`src/rtl/branch_checkpoint_table_pkg.sv`:
```
// Shared definitions for the branch checkpoint table.
// Contents: default table depth, default physical register file size,
// the architectural register count and the per-entry state encoding.
package branch_checkpoint_table_pkg;

  localparam int BCT_NUM_CKPT  = 4;
  localparam int BCT_NUM_PR    = 64;
  localparam int NUM_ARCH_REGS = 32;

  typedef enum logic [1:0] {
    CKPT_FREE,
    CKPT_PENDING,
    CKPT_RESOLVED
  } ckpt_state_e;

endpackage

```
`src/rtl/branch_checkpoint_table_storage.sv`:
```
// Snapshot storage for the branch checkpoint table (checkpoint_storage).
// NUM_CKPT snapshots of the 32-entry register mapping table.
// Ports:
//   clk      rising-edge clock
//   wr_en    write wr_data into entry wr_idx at the clock edge
//   wr_idx   entry being allocated (table tail)
//   wr_data  snapshot from rename
//   rd_idx   entry being resolved
//   rd_data  combinational read of entry rd_idx
// Contents are not reset; an entry is only read after it has been written.
module branch_checkpoint_table_storage
  import branch_checkpoint_table_pkg::*;
#(
  parameter int NUM_CKPT = BCT_NUM_CKPT,
  parameter int PR_W     = $clog2(BCT_NUM_PR),
  parameter int CKPT_W   = $clog2(NUM_CKPT)
) (
  input  logic                                clk,
  input  logic                                wr_en,
  input  logic [CKPT_W-1:0]                   wr_idx,
  input  logic [NUM_ARCH_REGS-1:0][PR_W-1:0]  wr_data,
  input  logic [CKPT_W-1:0]                   rd_idx,
  output logic [NUM_ARCH_REGS-1:0][PR_W-1:0]  rd_data
);

  logic [NUM_ARCH_REGS-1:0][PR_W-1:0] mem [NUM_CKPT];

  always_ff @(posedge clk) begin
    if (wr_en) mem[wr_idx] <= wr_data;
  end

  assign rd_data = mem[rd_idx];

endmodule

```
`src/rtl/branch_checkpoint_table.sv`:
```
// Branch checkpoint table: circular buffer of register-mapping-table
// snapshots taken when branches are renamed.
// Ports:
//   clk, reset_n         clock, synchronous active-low reset
//   ext_stall            blocks allocation
//   ext_flush            frees every entry, no recall
//   alloc_valid          rename requests a checkpoint for a branch
//   checkpointed_rmt     snapshot to store
//   alloc_ready          allocation accepted this cycle (combinational)
//   alloc_tag            tag handed to the allocating branch (tail)
//   resolve_valid/_tag   a branch resolved, and its tag
//   resolve_mispredict   the resolved branch was mispredicted
//   if_recall            one-cycle pulse: restore recalled_rmt
//   recalled_rmt         snapshot being restored
//   ckpt_count           occupied entries; full / empty derived from it
module branch_checkpoint_table
  import branch_checkpoint_table_pkg::*;
#(
  parameter int NUM_CKPT = BCT_NUM_CKPT,
  parameter int PR_W     = $clog2(BCT_NUM_PR),
  parameter int CKPT_W   = $clog2(NUM_CKPT)
) (
  input  logic                                clk,
  input  logic                                reset_n,
  input  logic                                ext_stall,
  input  logic                                ext_flush,
  input  logic                                alloc_valid,
  input  logic [NUM_ARCH_REGS-1:0][PR_W-1:0]  checkpointed_rmt,
  output logic                                alloc_ready,
  output logic [CKPT_W-1:0]                   alloc_tag,
  input  logic                                resolve_valid,
  input  logic [CKPT_W-1:0]                   resolve_tag,
  input  logic                                resolve_mispredict,
  output logic                                if_recall,
  output logic [NUM_ARCH_REGS-1:0][PR_W-1:0]  recalled_rmt,
  output logic [CKPT_W:0]                     ckpt_count,
  output logic                                full,
  output logic                                empty
);

  ckpt_state_e         state [NUM_CKPT];
  logic [CKPT_W-1:0]   head, tail;
  logic [CKPT_W:0]     count;

  logic [NUM_ARCH_REGS-1:0][PR_W-1:0] rd_rmt;

  logic                tag_pending;
  logic                do_mispredict, do_resolve, do_retire, do_alloc;
  logic [CKPT_W-1:0]   tag_age;
  logic [NUM_CKPT-1:0] squash;

  assign full       = (count == (CKPT_W+1)'(NUM_CKPT));
  assign empty      = (count == '0);
  assign ckpt_count = count;
  assign alloc_tag  = tail;

  // A same-cycle mispredict makes any allocation younger than the branch.
  assign alloc_ready = !full && !ext_stall && !if_recall &&
                       !(resolve_valid && resolve_mispredict);

  // Resolves on FREE or RESOLVED entries are ignored.
  assign tag_pending   = (state[resolve_tag] == CKPT_PENDING);
  assign do_mispredict = resolve_valid && resolve_mispredict && tag_pending;
  assign do_resolve    = resolve_valid && !resolve_mispredict && tag_pending;
  assign do_retire     = (state[head] == CKPT_RESOLVED);
  assign do_alloc      = alloc_valid && alloc_ready;

  // Age relative to head: everything at or younger than the mispredicted
  // tag is squashed. Entries outside the occupied window are already FREE.
  always_comb begin
    tag_age = resolve_tag - head;
    for (int i = 0; i < NUM_CKPT; i++) begin
      squash[i] = ((CKPT_W'(i) - head) >= tag_age);
    end
  end

  branch_checkpoint_table_storage #(
    .NUM_CKPT (NUM_CKPT),
    .PR_W     (PR_W),
    .CKPT_W   (CKPT_W)
  ) u_checkpoint_storage (
    .clk     (clk),
    .wr_en   (do_alloc),
    .wr_idx  (tail),
    .wr_data (checkpointed_rmt),
    .rd_idx  (resolve_tag),
    .rd_data (rd_rmt)
  );

  always_ff @(posedge clk) begin
    if (!reset_n) begin
      for (int i = 0; i < NUM_CKPT; i++) state[i] <= CKPT_FREE;
      head      <= '0;
      tail      <= '0;
      count     <= '0;
      if_recall <= 1'b0;
      for (int i = 0; i < NUM_ARCH_REGS; i++) recalled_rmt[i] <= PR_W'(i);
    end else begin
      if_recall <= 1'b0;
      if (ext_flush) begin
        for (int i = 0; i < NUM_CKPT; i++) state[i] <= CKPT_FREE;
        head  <= '0;
        tail  <= '0;
        count <= '0;
      end else if (do_mispredict) begin
        // Mispredict outranks retire; head stays put, so the new count is
        // just the distance from head to the mispredicted tag.
        for (int i = 0; i < NUM_CKPT; i++) begin
          if (squash[i]) state[i] <= CKPT_FREE;
        end
        tail         <= resolve_tag;
        count        <= {1'b0, tag_age};
        if_recall    <= 1'b1;
        recalled_rmt <= rd_rmt;
      end else begin
        if (do_resolve) state[resolve_tag] <= CKPT_RESOLVED;
        if (do_retire) begin
          state[head] <= CKPT_FREE;
          head        <= head + 1'b1;
        end
        if (do_alloc) begin
          state[tail] <= CKPT_PENDING;
          tail        <= tail + 1'b1;
        end
        case ({do_alloc, do_retire})
          2'b10:   count <= count + 1'b1;
          2'b01:   count <= count - 1'b1;
          default: count <= count;
        endcase
      end
    end
  end

endmodule

```
`config.mk`:
```
export PLATFORM = asap7
export DESIGN_NAME = branch_checkpoint_table
export DESIGN_NICKNAME = d
export VERILOG_FILES = /design/src/rtl/branch_checkpoint_table_pkg.sv /design/src/rtl/branch_checkpoint_table_storage.sv /design/src/rtl/branch_checkpoint_table.sv
export SDC_FILE = /design/constraint.sdc
export NUM_CORES = 1
export LEC_CHECK = 0
export ABC_AREA = 0
export BUFFER_PORTS_ARGS = -buffer_cell BUFx4_ASAP7_75t_R
export CORE_ASPECT_RATIO = 0.7
export CORE_MARGIN = 0.5
export CORE_UTILIZATION = 60
export CORNER = TC
export CTS_CLUSTER_DIAMETER = 20
export DETAILED_ROUTE_END_ITERATION = 6
export MAX_ROUTING_LAYER = M5
export PLACE_DENSITY = 0.79
export SLEW_MARGIN = 20
export SYNTH_ARGS = -nofsm -noshare
export SYNTH_HDL_FRONTEND = slang
export SYNTH_HIERARCHICAL = 1
export SYNTH_MINIMUM_KEEP_SIZE = 0
export SYNTH_SLANG_ARGS = --single-unit
```
`constraint.sdc`:
```
# times in ps, capacitances in fF
create_clock -name clk -period 950 [get_ports clk]
set_input_delay 95 -clock clk [delete_from_list [all_inputs] [get_ports clk]]
set_output_delay 95 -clock clk [all_outputs]
set_load 0.5 [all_outputs]
```
`asap7_excerpts/config.mk`:
```
# Some lines of asap7/config.mk
# The design's config.mk overrides what is set with ?=.
export DONT_USE_CELLS          = *x1p*_ASAP7* *xp*_ASAP7*
export DONT_USE_CELLS          += SDF* ICG*
export IO_PLACER_H             ?= M4
export IO_PLACER_V             ?= M5
export PLACE_DENSITY ?= 0.60
export MIN_ROUTING_LAYER       ?= M2
export MIN_CLK_ROUTING_LAYER   ?= M4
export MAX_ROUTING_LAYER       ?= M7
```
`asap7_excerpts/tech.lef`:
```
# Some lines of asap7/lef/asap7_tech_1x_201209.lef
LAYER M1
  TYPE ROUTING ;
  DIRECTION VERTICAL ;
  PITCH 0.036 ;
  WIDTH 0.018 ;
END M1
LAYER M2
  TYPE ROUTING ;
  DIRECTION HORIZONTAL ;
  WIDTH 0.018 ;
  PITCH 0.045 0.036 ;
END M2
LAYER M3
  TYPE ROUTING ;
  DIRECTION VERTICAL ;
  PITCH 0.036 ;
  WIDTH 0.018 ;
END M3
LAYER M4
  TYPE ROUTING ;
  DIRECTION HORIZONTAL ;
  PITCH 0.048 ;
  WIDTH 0.024 ;
END M4
LAYER M5
  TYPE ROUTING ;
  DIRECTION VERTICAL ;
  PITCH 0.048 ;
  WIDTH 0.024 ;
END M5
LAYER M6
  TYPE ROUTING ;
  DIRECTION HORIZONTAL ;
  PITCH 0.064 ;
  WIDTH 0.032 ;
END M6
LAYER M7
  TYPE ROUTING ;
  DIRECTION VERTICAL ;
  PITCH 0.064 ;
  WIDTH 0.032 ;
  TYPE ROUTING ;
  DIRECTION VERTICAL ;
END M7
# Some lines of asap7/lef/asap7sc7p5t_28_R_1x_220121a.lef
SITE asap7sc7p5t
  CLASS CORE ;
  SIZE 0.054 BY 0.270 ;
END asap7sc7p5t
```
`asap7_excerpts/setRC.tcl`:
```
# Some lines of asap7/setRC.tcl
# Resistance in kohm and capacitance in fF, per um of wire. Final timing uses extracted values instead.
set_layer_rc -layer M2 -resistance 4.62311E-02 -capacitance 1.84542E-01
set_layer_rc -layer M3 -resistance 3.63251E-02 -capacitance 1.53955E-01
set_layer_rc -layer M4 -resistance 2.03083E-02 -capacitance 1.89434E-01
set_layer_rc -layer M5 -resistance 1.93005E-02 -capacitance 1.71593E-01
set_layer_rc -layer M6 -resistance 1.18619E-02 -capacitance 1.76146E-01
set_layer_rc -layer M7 -resistance 1.25311E-02 -capacitance 1.47030E-01
set_wire_rc -signal -resistance 3.23151E-02 -capacitance 1.73323E-01
set_wire_rc -clock -resistance 5.13971E-02 -capacitance 1.44549E-01
```
`asap7_excerpts/cells.lib`:
```
/* An excerpt, not the whole library; the values are those that the flow read. Cells: for some kinds
   of gate, the type with the most instances after synthesis (run 1). Some cells of the worst setup
   path after layout (run 1) are included. Some of that path's arcs have their delay table, in full.
   All files have the units and conditions of the first. Other cells, attributes and tables are
   omitted. */
/* asap7/lib/NLDM/asap7sc7p5t_AO_RVT_TT_nldm_211120.lib.gz */
library (asap7sc7p5t_AO_RVT_TT_nldm_211120) {
  delay_model : table_lookup;
  capacitive_load_unit (1,ff);
  leakage_power_unit : "1pW";
  time_unit : "1ps";
  voltage_unit : "1V";
  input_threshold_pct_fall : 50;
  input_threshold_pct_rise : 50;
  nom_temperature : 25;
  nom_voltage : 0.7;
  output_threshold_pct_fall : 50;
  output_threshold_pct_rise : 50;
  slew_lower_threshold_pct_fall : 10;
  slew_lower_threshold_pct_rise : 10;
  slew_upper_threshold_pct_fall : 90;
  slew_upper_threshold_pct_rise : 90;
  operating_conditions (PVT_0P7V_25C) {
    process : 1;
    temperature : 25;
    voltage : 0.7;
  }
  cell (AO21x1_ASAP7_75t_R) {
    area : 0.08748;
    leakage_power () {
      value : 121.333;
    }
    pin (Y) {
      direction : output;
      function : "(A1 * A2) + (B)";
    }
    pin (A1) {
      direction : input;
      capacitance : 0.556025;
    }
    pin (A2) {
      direction : input;
      capacitance : 0.57002;
    }
    pin (B) {
      direction : input;
      capacitance : 0.570737;
    }
  }
}
/* asap7/lib/NLDM/asap7sc7p5t_INVBUF_RVT_TT_nldm_220122.lib.gz */
library (asap7sc7p5t_INVBUF_RVT_TT_nldm_211120) {
  lu_table_template (delay_template_7x7_x1) {
    variable_1 : input_net_transition;
    variable_2 : total_output_net_capacitance;
  }
  cell (BUFx6f_ASAP7_75t_R) {
    area : 0.1458;
    pin (Y) {
      direction : output;
      function : "A";
      timing () {
        related_pin : "A";
        timing_sense : positive_unate;
        timing_type : combinational;
        cell_fall (delay_template_7x7_x1) {
          index_1 ("5, 10, 20, 40, 80, 160, 320");
          index_2 ("2.88, 5.76, 11.52, 23.04, 46.08, 92.16, 184.32");
          values ( \
            "15.8558, 18.1043, 21.8641, 28.5753, 41.4033, 66.7055, 117.228", \
            "17.6858, 19.9362, 23.7036, 30.4251, 43.2495, 68.5685, 119.083", \
            "21.2604, 23.4789, 27.2467, 33.9522, 46.7578, 72.028, 122.543", \
            "27.2737, 29.6023, 33.501, 40.2615, 53.0502, 78.4474, 128.971", \
            "35.5785, 38.1133, 42.1747, 49.1103, 61.9839, 87.2891, 137.748", \
            "46.8189, 49.6562, 54.0969, 61.3466, 74.2953, 99.6163, 150.213", \
            "62.2754, 65.5446, 70.569, 78.3292, 91.6669, 116.761, 167" \
          );
        }
      }
    }
    pin (A) {
      direction : input;
      capacitance : 1.20287;
    }
  }
  cell (INVx1_ASAP7_75t_R) {
    area : 0.04374;
    leakage_power () {
      value : 51.1588;
    }
    pin (Y) {
      direction : output;
      function : "!A";
    }
    pin (A) {
      direction : input;
      capacitance : 0.619928;
    }
  }
}
/* asap7/lib/NLDM/asap7sc7p5t_OA_RVT_TT_nldm_211120.lib.gz */
library (asap7sc7p5t_OA_RVT_TT_nldm_211120) {
  lu_table_template (delay_template_7x7_x1) {
    variable_1 : input_net_transition;
    variable_2 : total_output_net_capacitance;
  }
  cell (OA211x2_ASAP7_75t_R) {
    area : 0.11664;
    pin (Y) {
      direction : output;
      function : "(A1 * B * C) + (A2 * B * C)";
      timing () {
        related_pin : "A2";
        timing_sense : positive_unate;
        timing_type : combinational;
        cell_fall (delay_template_7x7_x1) {
          index_1 ("5, 10, 20, 40, 80, 160, 320");
          index_2 ("1.44, 2.88, 5.76, 11.52, 23.04, 46.08, 92.16");
          values ( \
            "31.5578, 35.5282, 41.8861, 52.5695, 72.0952, 109.872, 184.95", \
            "32.887, 36.8456, 43.1907, 53.945, 73.4635, 111.245, 186.321", \
            "35.7935, 39.7477, 46.1009, 56.8596, 76.3913, 114.163, 189.254", \
            "42.454, 46.3592, 52.7151, 63.1819, 82.8913, 120.75, 195.743", \
            "53.2941, 57.3994, 63.9327, 74.7721, 94.315, 132.015, 206.982", \
            "68.507, 72.948, 79.8174, 90.9587, 110.754, 148.618, 223.711", \
            "90.3945, 95.163, 102.684, 114.278, 134.36, 172.45, 247.637" \
          );
        }
      }
    }
    pin (A1) {
      direction : input;
      capacitance : 0.488092;
    }
    pin (A2) {
      direction : input;
      capacitance : 0.516908;
    }
    pin (B) {
      direction : input;
      capacitance : 0.393812;
    }
    pin (C) {
      direction : input;
      capacitance : 0.404454;
    }
  }
  cell (OA21x2_ASAP7_75t_R) {
    area : 0.10206;
    leakage_power () {
      value : 177.822;
    }
    pin (Y) {
      direction : output;
      function : "(A1 * B) + (A2 * B)";
    }
    pin (A1) {
      direction : input;
      capacitance : 0.554684;
    }
    pin (A2) {
      direction : input;
      capacitance : 0.584891;
    }
    pin (B) {
      direction : input;
      capacitance : 0.572654;
    }
  }
}
/* asap7/lib/NLDM/asap7sc7p5t_SEQ_RVT_TT_nldm_220123.lib */
library (asap7sc7p5t_SEQ_RVT_TT_nldm_220123) {
  cell (DFFHQNx1_ASAP7_75t_R) {
    area : 0.2916;
    leakage_power () {
      value : 229.737;
    }
    pin (QN) {
      direction : output;
      function : "IQN";
    }
    pin (CLK) {
      direction : input;
      capacitance : 0.474736;
    }
    pin (D) {
      direction : input;
      capacitance : 0.558822;
    }
    ff (IQN,IQNN) {
      clocked_on : "CLK";
      next_state : "!D";
    }
  }
}
/* asap7/lib/NLDM/asap7sc7p5t_SIMPLE_RVT_TT_nldm_211120.lib.gz */
library (asap7sc7p5t_SIMPLE_RVT_TT_nldm_211120) {
  cell (NAND2x1_ASAP7_75t_R) {
    area : 0.08748;
    leakage_power () {
      value : 91.2355;
    }
    pin (Y) {
      direction : output;
      function : "(!A) + (!B)";
    }
    pin (A) {
      direction : input;
      capacitance : 0.990183;
    }
    pin (B) {
      direction : input;
      capacitance : 0.990331;
    }
  }
}
```
# ---- Cells and area after synthesis (run 1), for the excerpt's cell types
# lib_cell n area_um2
set synth_cells_by_type {}
lappend synth_cells_by_type {DFFHQNx1 978 285.185}
lappend synth_cells_by_type {INVx1 793 34.686}
lappend synth_cells_by_type {OA21x2 581 59.297}
lappend synth_cells_by_type {AO21x1 480 41.990}
lappend synth_cells_by_type {NAND2x1 396 34.642}
lappend synth_cells_by_type {OA211x2 311 36.275}
lappend synth_cells_by_type {BUFx6f 24 3.499}
lappend synth_cells_by_type {{other types (27)} 1772 169.084}
lappend synth_cells_by_type {{all cells} 5335 664.658}

# ---- Worst setup path after layout (run 1), arc by arc
# Loads are pin plus wire capacitance. Wire resistance can move a delay away from a plain table lookup.
dict set report layout_launch {
  path_kind {input -> register}
  port_arrival_ps 95.0
}
# lib_cell pins edges input_wire_delay_ps input_slew_ps load_fF arc_delay_ps
set layout_arcs {}
lappend layout_arcs {BUFx12 {A to Y} {fall to fall} 0.1 0.2 101.45 30.0}
lappend layout_arcs {BUFx3 {A to Y} {fall to fall} 56.6 184.2 53.84 94.5}
lappend layout_arcs {BUFx6f {A to Y} {fall to fall} 33.4 175.2 105.19 63.0}
lappend layout_arcs {OA211x2 {A2 to Y} {fall to fall} 122.5 391.4 0.73 97.7}
lappend layout_arcs {AO21x1 {B to Y} {fall to fall} 0.1 23.3 1.24 27.5}
lappend layout_arcs {OR2x2 {A to Y} {fall to fall} 0.2 15.4 0.48 23.8}
lappend layout_arcs {OA211x2 {B to Y} {fall to fall} 0.0 12.7 0.71 35.7}
dict set report layout_capture {
  arrival_time_ps 680.0
  t_required_ps 1038.7
  path_slack_ps 358.7
}

==> key figures, run 1 <==
Final layout
  – Layout area overhead: 4.93%
  – Antenna cells: 0
  – Final Util: 63.8%
  – Final Instance Count excl. Fillers: 5655
  – Share of layout cells above drive strength 1: 32.6%
  – Fin nets: 5564

Floorplan
  – Initial Util: 60.8%
  – Die footprint: 1180 um2
  – Placement Rows: 102
  – Num ports: 402
  – Die span in x: 40.8 um
  – Std-Cell Core Area: 1090 um2
  – Die height: 28.8 um

Route
  – Drt via density: 8.18
  – Vias: 46300
  – DR DRC count: 0
  – Routed wire length: 14.8 mm
  – Antenna-violating nets left: 0
  – Drt initial violations: 1215
  – Router iterations before antenna repair: 4
  – Wire length per cell: 2.62 um

Timing
  – Final setup violation count: 0
  – Clock Skews: 11.9 ps
  – Worst slew margin: -28.6%
  – Final Cycle Share: 62.2%
  – RSZ-0062 raised after global routing: no
  – Total Neg Setup Slack: 0 ps
  – Tmin final: 591 ps
  – Max Freq: 1690 MHz
  – Slew @ Worst Pin: 412 ps
  – Slack of the critical path: 359 ps
  – Hold Fails Final Rpt: 0
  – Max Slew Vio Count: 83

Worst hold path
  – Hold Path Class: in2reg
  – Hold Path Depth: 2

Power and ir drop
  – Combinational Power Share: 15.9%
  – IR drop worst, VDD: 2.18 mV
  – Internal power: 2.06 mW
  – Lkg Pwr: 685 nW
  – Power density cells: 3910 nW/um2
  – Switching share of power: 24.4%
  – Flop pwr share: 53.3%
  – Clock Power Share: 30.8%
  – P_sw: 0.666 mW

Placement
  – Placer Congestion: 0.611
  – Pre-CTS setup slack: 340 ps
  – Inst Count DP: 5558
  – PortBufs: 401
  – Placed wire-length estimate: 8.22 mm

Clock tree
  – H-tree depth: 2
  – Num CTS Buffers: 49
  – Setup Buffers After CTS: 0
  – Later-pin clock latency in the skew report: 103 ps
  – Clock Tree Root: BUFx8
  – Clk buf depth: 3
  – Clk sinks: 978
  – CTS tree: done
  – Cts repair resizes: 0
  – Reg clk slew, reported paths: 21 ps
  – Post-CTS Hold Fix Bufs: 0

Global routing
  – Gr ovfl total: 0
  – Gr usage total: 19.1%
  – Vias in the first global route: 40800
  – First-pass GRT wire length: 22.3 mm
  – Largest net degree at the start of global routing: 150

Critical path
  – Setup Crit Path Kind: in2reg
  – Buf/Inv on CP: 3
  – Crit. path cell count: 7
  – Setup crit end kind: flop
  – Critical path's most frequent cell: OA211x2
  – Worst path arrival time: 680 ps
  – WP data required: 1039 ps
  – Worst setup SP type: input pin
  – CP top delay family: buffers and inverters
  – Slowest-stage cell, CP: OA211x2
  – Reg2Reg Depth: 6
  – Worst-path cell chain: BUFx12, BUFx3, BUFx6f, OA211x2, AO21x1, OR2x2, OA211x2
  – Max incr delay on CP: 98 ps
  – Max Fanout on Critical Path: 116

Synthesis
  – Post-synth top cells: 978 x DFFHQNx1, 793 x INVx1, 581 x OA21x2
  – Area contributors post-synth: DFFHQNx1 43%, OA21x2 8.9%, AO21x1 6.3%
  – Sequential-to-total area share from yosys stat: 42.9%
  – Synth top area share: 42.9%
  – Syn Std Cell Area: 665 um2
  – Cells after Synth: 5335
  – Post-Syn Nets: 5536
  – Predominant post-synthesis flop cell: DFFHQNx1
  – Yosys Warn Count: 33
  – Post-synth ARST share: 0%
  – Avg Cell Area, Syn: 0.125 um2
  – Yosys top cell by area: DFFHQNx1
  – Synth cell types: 34
  – Most frequent cell after synthesis: DFFHQNx1
  – Yosys reg bits: 978

Job
  – Max-cap violations: 0

Run status
  – Failing checks: max-slew violations
  – Status: finished with violations
cells by family after synthesis:
group / after synthesis / synth area share [%]
DFF: 978 / 42.9
adders and majority gates: 1 / 0.0197
xor gates and xnor gates: 6 / 0.145
AOI/OAI and AO/OA: 1571 / 24.0
buffers and inverters: 1276 / 12.2
and+or+nand+nor: 1503 / 20.7
final cells by class:
class | count | area [um2]
inverters | 797 | 35.2
repair buffers | 456 | 51.1
flip-flops and latches | 978 | 285
multi-input cells | 3081 | 298
clock buffers | 74 | 18.8
well taps | 256 | 7.46
clock inverters | 13 | 1.37
fillers | 5685 | 396
power by group through the flow:
stage          combinational (mW)  sequential, mW  clock, mW
4_1_cts                     0.426            1.46      0.842
3_5_place_dp                0.423            1.50          0
2_1_floorplan               0.366            1.50          0
5_1_grt                     0.453            1.46      0.874
6_report                    0.434            1.45      0.841
3_3_place_gp                0.419            1.50          0
path summary, 6_finish.rpt:
kind,start,endpoint,slack (ps)
worst min register to register,u_checkpoint_storage/mem[1][172],u_checkpoint_storage/mem[1][172],65
worst max-delay path,resolve_tag[1],recalled_rmt[105],359
worst max register to register,alloc_tag[1],u_checkpoint_storage/mem[2][95],405
worst min-delay path,checkpointed_rmt[55],u_checkpoint_storage/mem[3][55],20
metal layers:
layer / global-route usage, % / wire, um / vias up
M1: - / - / 17700
M2: 36.9 / 5840 / 24900
M3: 28.4 / 6820 / 3105
M4: 2.72 / 1530 / 469
M5: 3.83 / 643 / 0
M6: - / 0 / 0
M7: - / 0 / -
registers in the layout (all words and copies together), names as in the netlist, named ones only:
name and count:
ckpt_count 3, head 2, u_checkpoint_storage/mem 768, recalled_rmt 192, if_recall 1, alloc_tag 2
state 8
cell usage in the layout, fill, tap and decap left out, types with 6 or more instances in the layout:
master and n:
AND2x2 91, AND3x1 15, AND4x1 198, AO21x1 480, AO21x2 100, AO32x1 6
AOI21x1 7, BUFx10 12, BUFx16f 44, BUFx2 8, BUFx24 12, BUFx3 21
BUFx4 399, BUFx4f 8, BUFx6f 20, DFFHQNx1 978, INVx1 790, INVx3 10
NAND2x1 396, NOR2x1 275, OA211x2 311, OA21x2 581, OAI21x1 84, OR2x2 115
OR3x1 200, OR4x1 206, XNOR2x2 6
stage by stage:
stage / area (um2) / hold slack, ps / power, mW
6_report: 697 / 19.9 / 2.73
5_1_grt: 697 / 10.6 / 2.78
4_1_cts: 693 / 11.3 / 2.72
3_5_place_dp: 673 / 64.8 / 1.92
3_3_place_gp: 673 / 64.8 / 1.92
2_1_floorplan: 665 / 63.6 / 1.86
Power figures use the tool's default switching activity.
==> run 2, diff against run 1 <==
- CORE_UTILIZATION: 60 -> 55
- PLACE_DENSITY: 0.79 -> 0.76
- clock period: 950 -> 490 ps (I/O delays scaled with it)
==> run 2 against run 1 <==
  * The run now ends clean
  * Sequential cell count unchanged
  * Register-to-register slack got worse by 380 ps
  * Utilization decreased by 2.5 points
  * Cell area increased by 5.3%
  * Critical path type is now reg2reg
==> key figures, run 2 (synthesis results as in run 1) <==
Floorplan
  – Die footprint: 1280 um2 (+8.8%)
  – Num ports: 402 (unchanged)
  – Die height: 30.1 um (+4.3%)
  – Placement Rows: 107 (+4.9%)
  – Die span in x: 42.5 um (+4.3%)
  – Initial Util: 55.5% (-5.3 points)
  – Std-Cell Core Area: 1200 um2 (+9.6%)

Timing
  – Worst slew margin: 12.6% (+41 points)
  – RSZ-0062 raised after global routing: no
  – Slew @ Worst Pin: 280 ps (-132 ps)
  – Max Freq: 2150 MHz
  – Hold WS: 6.94 ps (-13.0 ps)
  – Total Neg Setup Slack: 0 ps (unchanged)
  – Clock Skews: 14.0 ps (+2.11 ps)
  – Max Slew Vio Count: 0 (-100%)
  – Tmin final: 464 ps
  – Hold Fails Final Rpt: 0 (unchanged)
  – Final Cycle Share: 94.7%
  – Final setup violation count: 0 (unchanged)

Final layout
  – Antenna cells: 0 (unchanged)
  – Biggest regs: u_checkpoint_storage/mem (768), recalled_rmt (192), state (8)
  – Area occupied by multi-input gates: 298 um2 (about the same)
  – Commonest non-fill, non-tap cells in the layout: 978 x DFFHQNx1, 790 x INVx1, 581 x OA21x2
  – Commonest non-fill, non-tap cell in the layout: DFFHQNx1
  – Max reg flops: 768 (unchanged)
  – Final Instance Count excl. Fillers: 6143 (+8.6%)
  – Share of layout cells above drive strength 1: 38.1% (+5.5 points)
  – Sequential cell area: 285 um2 (unchanged)
  – Layout area overhead: 10.5%
  – Largest Register: u_checkpoint_storage/mem
  – # fillers: 6118 (+7.6%)
  – Fin nets: 6036 (+8.5%)

Route
  – Top sig layer: M5
  – M4 WL: 1.62 mm (+6.2%)
  – Vias: 48300 (+4.3%)
  – Antenna-violating nets left: 0 (unchanged)
  – Routed wire length: 15.5 mm (+4.6%)
  – Drt via density: 7.86 (-4.0%)
  – Wire length per cell: 2.52 um (-3.7%)
  – DR DRC count: 0 (unchanged)
  – M3 Wirelength: 7.39 mm (+8.4%)
  – Drt initial violations: 1133 (-6.7%)
  – Router iterations before antenna repair: 4 (unchanged)
  – M2 WL: 6.07 mm (+4.0%)

Global routing
  – Gr ovfl total: 0 (unchanged)
  – Largest net degree at the start of global routing: 145 (-3.3%)
  – First-pass GRT wire length: 23.4 mm (+4.7%)
  – Gr usage total: 18.3% (-0.74 points)
  – Vias in the first global route: 43400 (+6.4%)

Critical path
  – Worst setup SP type: flop
  – CP top delay family: simple AND/OR/NAND/NOR gates
  – Max Fanout on Critical Path: 77 (-34%)
  – Worst path arrival time: 559 ps (-121 ps)
  – Setup Crit Path Kind: reg2reg
  – Max incr delay on CP: 70 ps (-28 ps)
  – Setup crit end kind: flop
  – Slowest-stage cell, CP: DFFHQNx1
  – Buf/Inv on CP: 3 (unchanged)
  – Worst-path cell chain: NAND2x1, OR2x2, AND4x1, BUFx10, AND3x4, BUFx10, NOR2x1, AO21x1, BUFx2
  – WP data required: 585 ps (-454 ps)
  – Critical path's most frequent cell: BUFx10

Placement
  – Placer Congestion: 0.615 (+0.74%)
  – Inst Count DP: 5615 (+1.0%)
  – Placed wire-length estimate: 8.94 mm (+8.8%)
  – PortBufs: 401 (unchanged)

Worst hold path
  – Hold Path Class: in2reg

Clock tree
  – H-tree depth: 2 (unchanged)
  – Setup Buffers After CTS: 0 (unchanged)
  – Clk sinks: 978 (unchanged)
  – Clk buf depth: 3 (unchanged)
  – Clock Tree Root: BUFx8
  – CTS tree: done
  – Later-pin clock latency in the skew report: 108 ps (+5 ps)
  – Cts repair resizes: 0 (unchanged)
  – Reg clk slew, reported paths: 19 ps (-2 ps)
  – Num CTS Buffers: 50 (+2.0%)

Job
  – Max-cap violations: 0 (unchanged)

Power and ir drop
  – Lkg Pwr: 724 nW (+5.8%)
  – IR drop worst, VDD: 3.51 mV (+61%)
  – Power density cells: 7420 nW/um2 (+90%)

Run status
  – Status: finished, final reports clean
[run 2: changes by cell type in the layout (fill, tap and decap cells not counted), moves of 2 or more]
cell and change:
BUFx16f +4, INVx3 -4, INVx5 +3, INVx6 -2
BUFx3 +25, BUFx4f +2, BUFx10 +7, BUFx24 -5
BUFx6f +9, BUFx2 +434
[run 2: path summary, 6_finish.rpt]
check / slack (ps) / start / depth (start not counted) / to
max: 26 / ckpt_count[0] / 9 / u_checkpoint_storage/mem[3][41]
min: 7 / checkpointed_rmt[59] / 4 / u_checkpoint_storage/mem[1][59]
max reg2reg: 26 / ckpt_count[0] / 9 / u_checkpoint_storage/mem[3][41]
min reg2reg: 65 / u_checkpoint_storage/mem[1][138] / 2 / u_checkpoint_storage/mem[1][138]
[run 2: tightest hold or removal path: stages]
cell	delay, ps
BUFx2	15
BUFx4	26
AND4x1	18
AO21x2	20
[run 2: area by class of cell]
| type | instances | share of cell area (%) |
|---|---|---|
| sequential | 978 | 38.8 |
| clock buffer | 80 | 2.80 |
| clock inverter | 12 | 0.244 |
| tap | 268 | 1.06 |
| multi-input combinational | 3082 | 40.7 |
| timing repair buffer | 926 | 11.6 |
| inverter | 797 | 4.79 |
[run 2: where the power goes]
| group | internal [mW] | total (mW) | switching (mW) |
|---|---|---|---|
| clock | 0.886 | 1.73 | 0.843 |
| combinational | 0.490 | 0.902 | 0.412 |
| sequential | 2.74 | 2.82 | 0.0831 |
[run 2: timing repair]
item / 4_1_cts / 5_1_grt
hold buffers: 417 / 17
setup endpoints to repair: 0 / 21
hold endpoints to repair: 787 / 20
[run 2: per-stage QoR]
step	total power [mW]	setup WS, ps	cell area, um2	util, %
4_1_cts	5.45	37.7	732	61.1
3_3_place_gp	3.73	61.6	680	56.7
6_report	5.45	25.9	734	61.3
2_1_floorplan	3.61	142	665	-
3_5_place_dp	3.73	55.4	680	56.7
5_1_grt	5.56	17.8	734	61.3
[run 2: metal layers]
layer	up-vias	track usage [%]
M7	-	-
M6	0	-
M5	0	2.32
M4	451	2.80
M3	3127	28.6
M2	26000	34.9
M1	18700	-
==> run 3, diff against run 2 <==
- RECOVER_POWER: unset -> 100
==> run 3 against run 2 <==
  * Cell area is 0.12% lower
  * Largest cell class unchanged
  * Clock-buffer cell count stayed put
  * Sequential power hardly changed
  * First-iteration DRC count is 3.9% lower
  * Critical endpoint is now u_checkpoint_storage/mem[1][135]
  * Clock skew is 1.8 ps lower
  * Total power hardly changed
  * Via count is 0.29% higher
  * Critical path depth is 5 lower
  * Routed wire length hardly changed
  * Highest routed layer unchanged
==> key figures, run 3 (synthesis results as in run 1) <==
Clock tree
  – CTS tree: done
  – Clk sinks: 978 (unchanged)
  – H-tree depth: 2 (unchanged)
  – Num CTS Buffers: 50 (unchanged)
  – Reg clk slew, reported paths: 20 ps (about the same)
  – Clock Tree Root: BUFx8
  – Clk buf depth: 3 (unchanged)
  – Later-pin clock latency in the skew report: 106 ps (-2 ps)
  – Setup Buffers After CTS: 0 (unchanged)

Timing
  – Worst slew margin: 3.69% (-8.9 points)
  – Final setup violation count: 0 (unchanged)
  – RSZ-0062 raised after global routing: no
  – Final Cycle Share: 94.8% (+0.11 points)
  – Hold Fails Final Rpt: 0 (unchanged)
  – Max Freq: 2150 MHz (-0.12%)
  – Slew @ Worst Pin: 308 ps (+28.4 ps)
  – Total Neg Setup Slack: 0 ps (unchanged)
  – Slack of the critical path: 25.3 ps (-0.557 ps)
  – Tmin final: 465 ps (+0.557 ps)
  – Max Slew Vio Count: 0 (unchanged)
  – Clock Skews: 12.2 ps (-1.84 ps)

Floorplan
  – Initial Util: 55.5% (unchanged)
  – Placement Rows: 107 (unchanged)
  – Die span in x: 42.5 um (unchanged)
  – Die footprint: 1280 um2 (unchanged)
  – Num ports: 402 (unchanged)
  – Die height: 30.1 um (unchanged)
  – Std-Cell Core Area: 1200 um2 (unchanged)

Critical path
  – Setup crit end kind: flop
  – Worst setup SP type: flop
  – Setup Crit Path Kind: reg2reg
  – WP data required: 577 ps (-8 ps)
  – Max Fanout on Critical Path: 30 (-61%)
  – Worst path arrival time: 551 ps (-7 ps)
  – Critical Path Source: alloc_tag[1]
  – Reg-to-Reg Start: alloc_tag[1]

Global routing
  – Vias in the first global route: 43400 (unchanged)
  – Gr usage total: 18.3% (unchanged)
  – First-pass GRT wire length: 23.4 mm (unchanged)
  – Largest net degree at the start of global routing: 145 (unchanged)
  – Gr ovfl total: 0 (unchanged)

Route
  – M2 WL: 6.08 mm (+0.18%)
  – M3 Wirelength: 7.41 mm (+0.23%)
  – Routed wire length: 15.5 mm (about the same)
  – Top sig layer: M5
  – DR DRC count: 0 (unchanged)
  – Drt via density: 7.88 (+0.29%)
  – Wire length per cell: 2.53 um (about the same)
  – Antenna-violating nets left: 0 (unchanged)
  – Drt initial violations: 1089 (-3.9%)
  – Router iterations before antenna repair: 4 (unchanged)
  – Vias: 48400 (+0.29%)
  – M4 WL: 1.60 mm (-1.4%)

Final layout
  – Largest Register: u_checkpoint_storage/mem
  – Antenna cells: 0 (unchanged)
  – Commonest non-fill, non-tap cells in the layout: 978 x DFFHQNx1, 791 x INVx1, 581 x OA21x2
  – Commonest non-fill, non-tap cell in the layout: DFFHQNx1
  – Layout area overhead: 10.3%
  – Max reg flops: 768 (unchanged)
  – Share of layout cells above drive strength 1: 38.0% (about the same)
  – Biggest regs: u_checkpoint_storage/mem (768), recalled_rmt (192), state (8)
  – # fillers: 6134 (+0.26%)
  – Fin nets: 6036 (unchanged)

Worst hold path
  – Worst Hold Launch: checkpointed_rmt[163]
  – Hold Path Class: in2reg

Placement
  – PortBufs: 401 (unchanged)
  – Placed wire-length estimate: 8.94 mm (unchanged)
  – Placer Congestion: 0.615 (unchanged)
  – Pre-CTS setup slack: 55.4 ps (unchanged)

Job
  – Max-cap violations: 0 (unchanged)

Run status
  – Status: finished, final reports clean

Power and ir drop
  – Lkg Pwr: 721 nW (-0.48%)
  – Total power: 5.45 mW (about the same)
  – IR drop worst, VDD: 3.49 mV (-0.42%)
  – Power density cells: 7430 nW/um2 (+0.11%)
==> run 3: per-layer routing <==
metal,vias to the layer above,global-route usage [%]
M1,18700,-
M2,26100,34.9
M3,3192,28.6
M4,448,2.80
M5,0,2.32
M6,0,-
M7,-,-
==> run 3: cell type report <==
cell class                 count  area (um2)  area share (%)
multi-input combinational   3082         298            40.7
sequential                   978         285            38.9
timing repair buffer         926        84.4            11.5
inverter                     797        35.1            4.79
clock buffer                  80        20.6            2.80
tap                          268        7.81            1.07
clock inverter                12        1.79           0.245
==> run 3: what timing repair did <==
| item | CTS | global route |
|---|---|---|
| endpoints found under the setup margin | 0 | 21 |
| resized for setup | 0 | 0 |
| hold buffers | 417 | 17 |
| endpoints found under the hold margin | 787 | 20 |
==> run 3: path summary, 6_finish.rpt <==
check                                      to  slack [ps]  cells after the start
max          u_checkpoint_storage/mem[1][135]          25                      4
min          u_checkpoint_storage/mem[1][163]           7                      4
max reg2reg  u_checkpoint_storage/mem[1][135]          25                      4
min reg2reg  u_checkpoint_storage/mem[1][126]          65                      2
==> run 3: stage by stage <==
stage          utilization (%)  area, um2  hold WS, ps  instances
3_3_place_gp              56.7        680         64.8       5615
6_report                  61.2        733         6.90       6143
5_1_grt                   61.2        733       0.0108       6143
2_1_floorplan                -        665         57.2       5335
4_1_cts                   61.1        732      0.00552       6124
3_5_place_dp              56.7        680         64.8       5615
==> run 3: worst max-delay path: stages (launching register included) <==
cell	delay, ps
DFFHQNx1	78
INVx1	127
OR3x2	110
BUFx2	72
AO21x1	30
==> run 3: report_power, final <==
part | switching [mW] | leakage, nW | internal [mW] | total (mW)
Combinational | 0.412 | 472 | 0.489 | 0.902
Clock | 0.842 | 33.1 | 0.886 | 1.73
Sequential | 0.0831 | 216 | 2.74 | 2.82
Total | 1.34 | 721 | 4.11 | 5.45
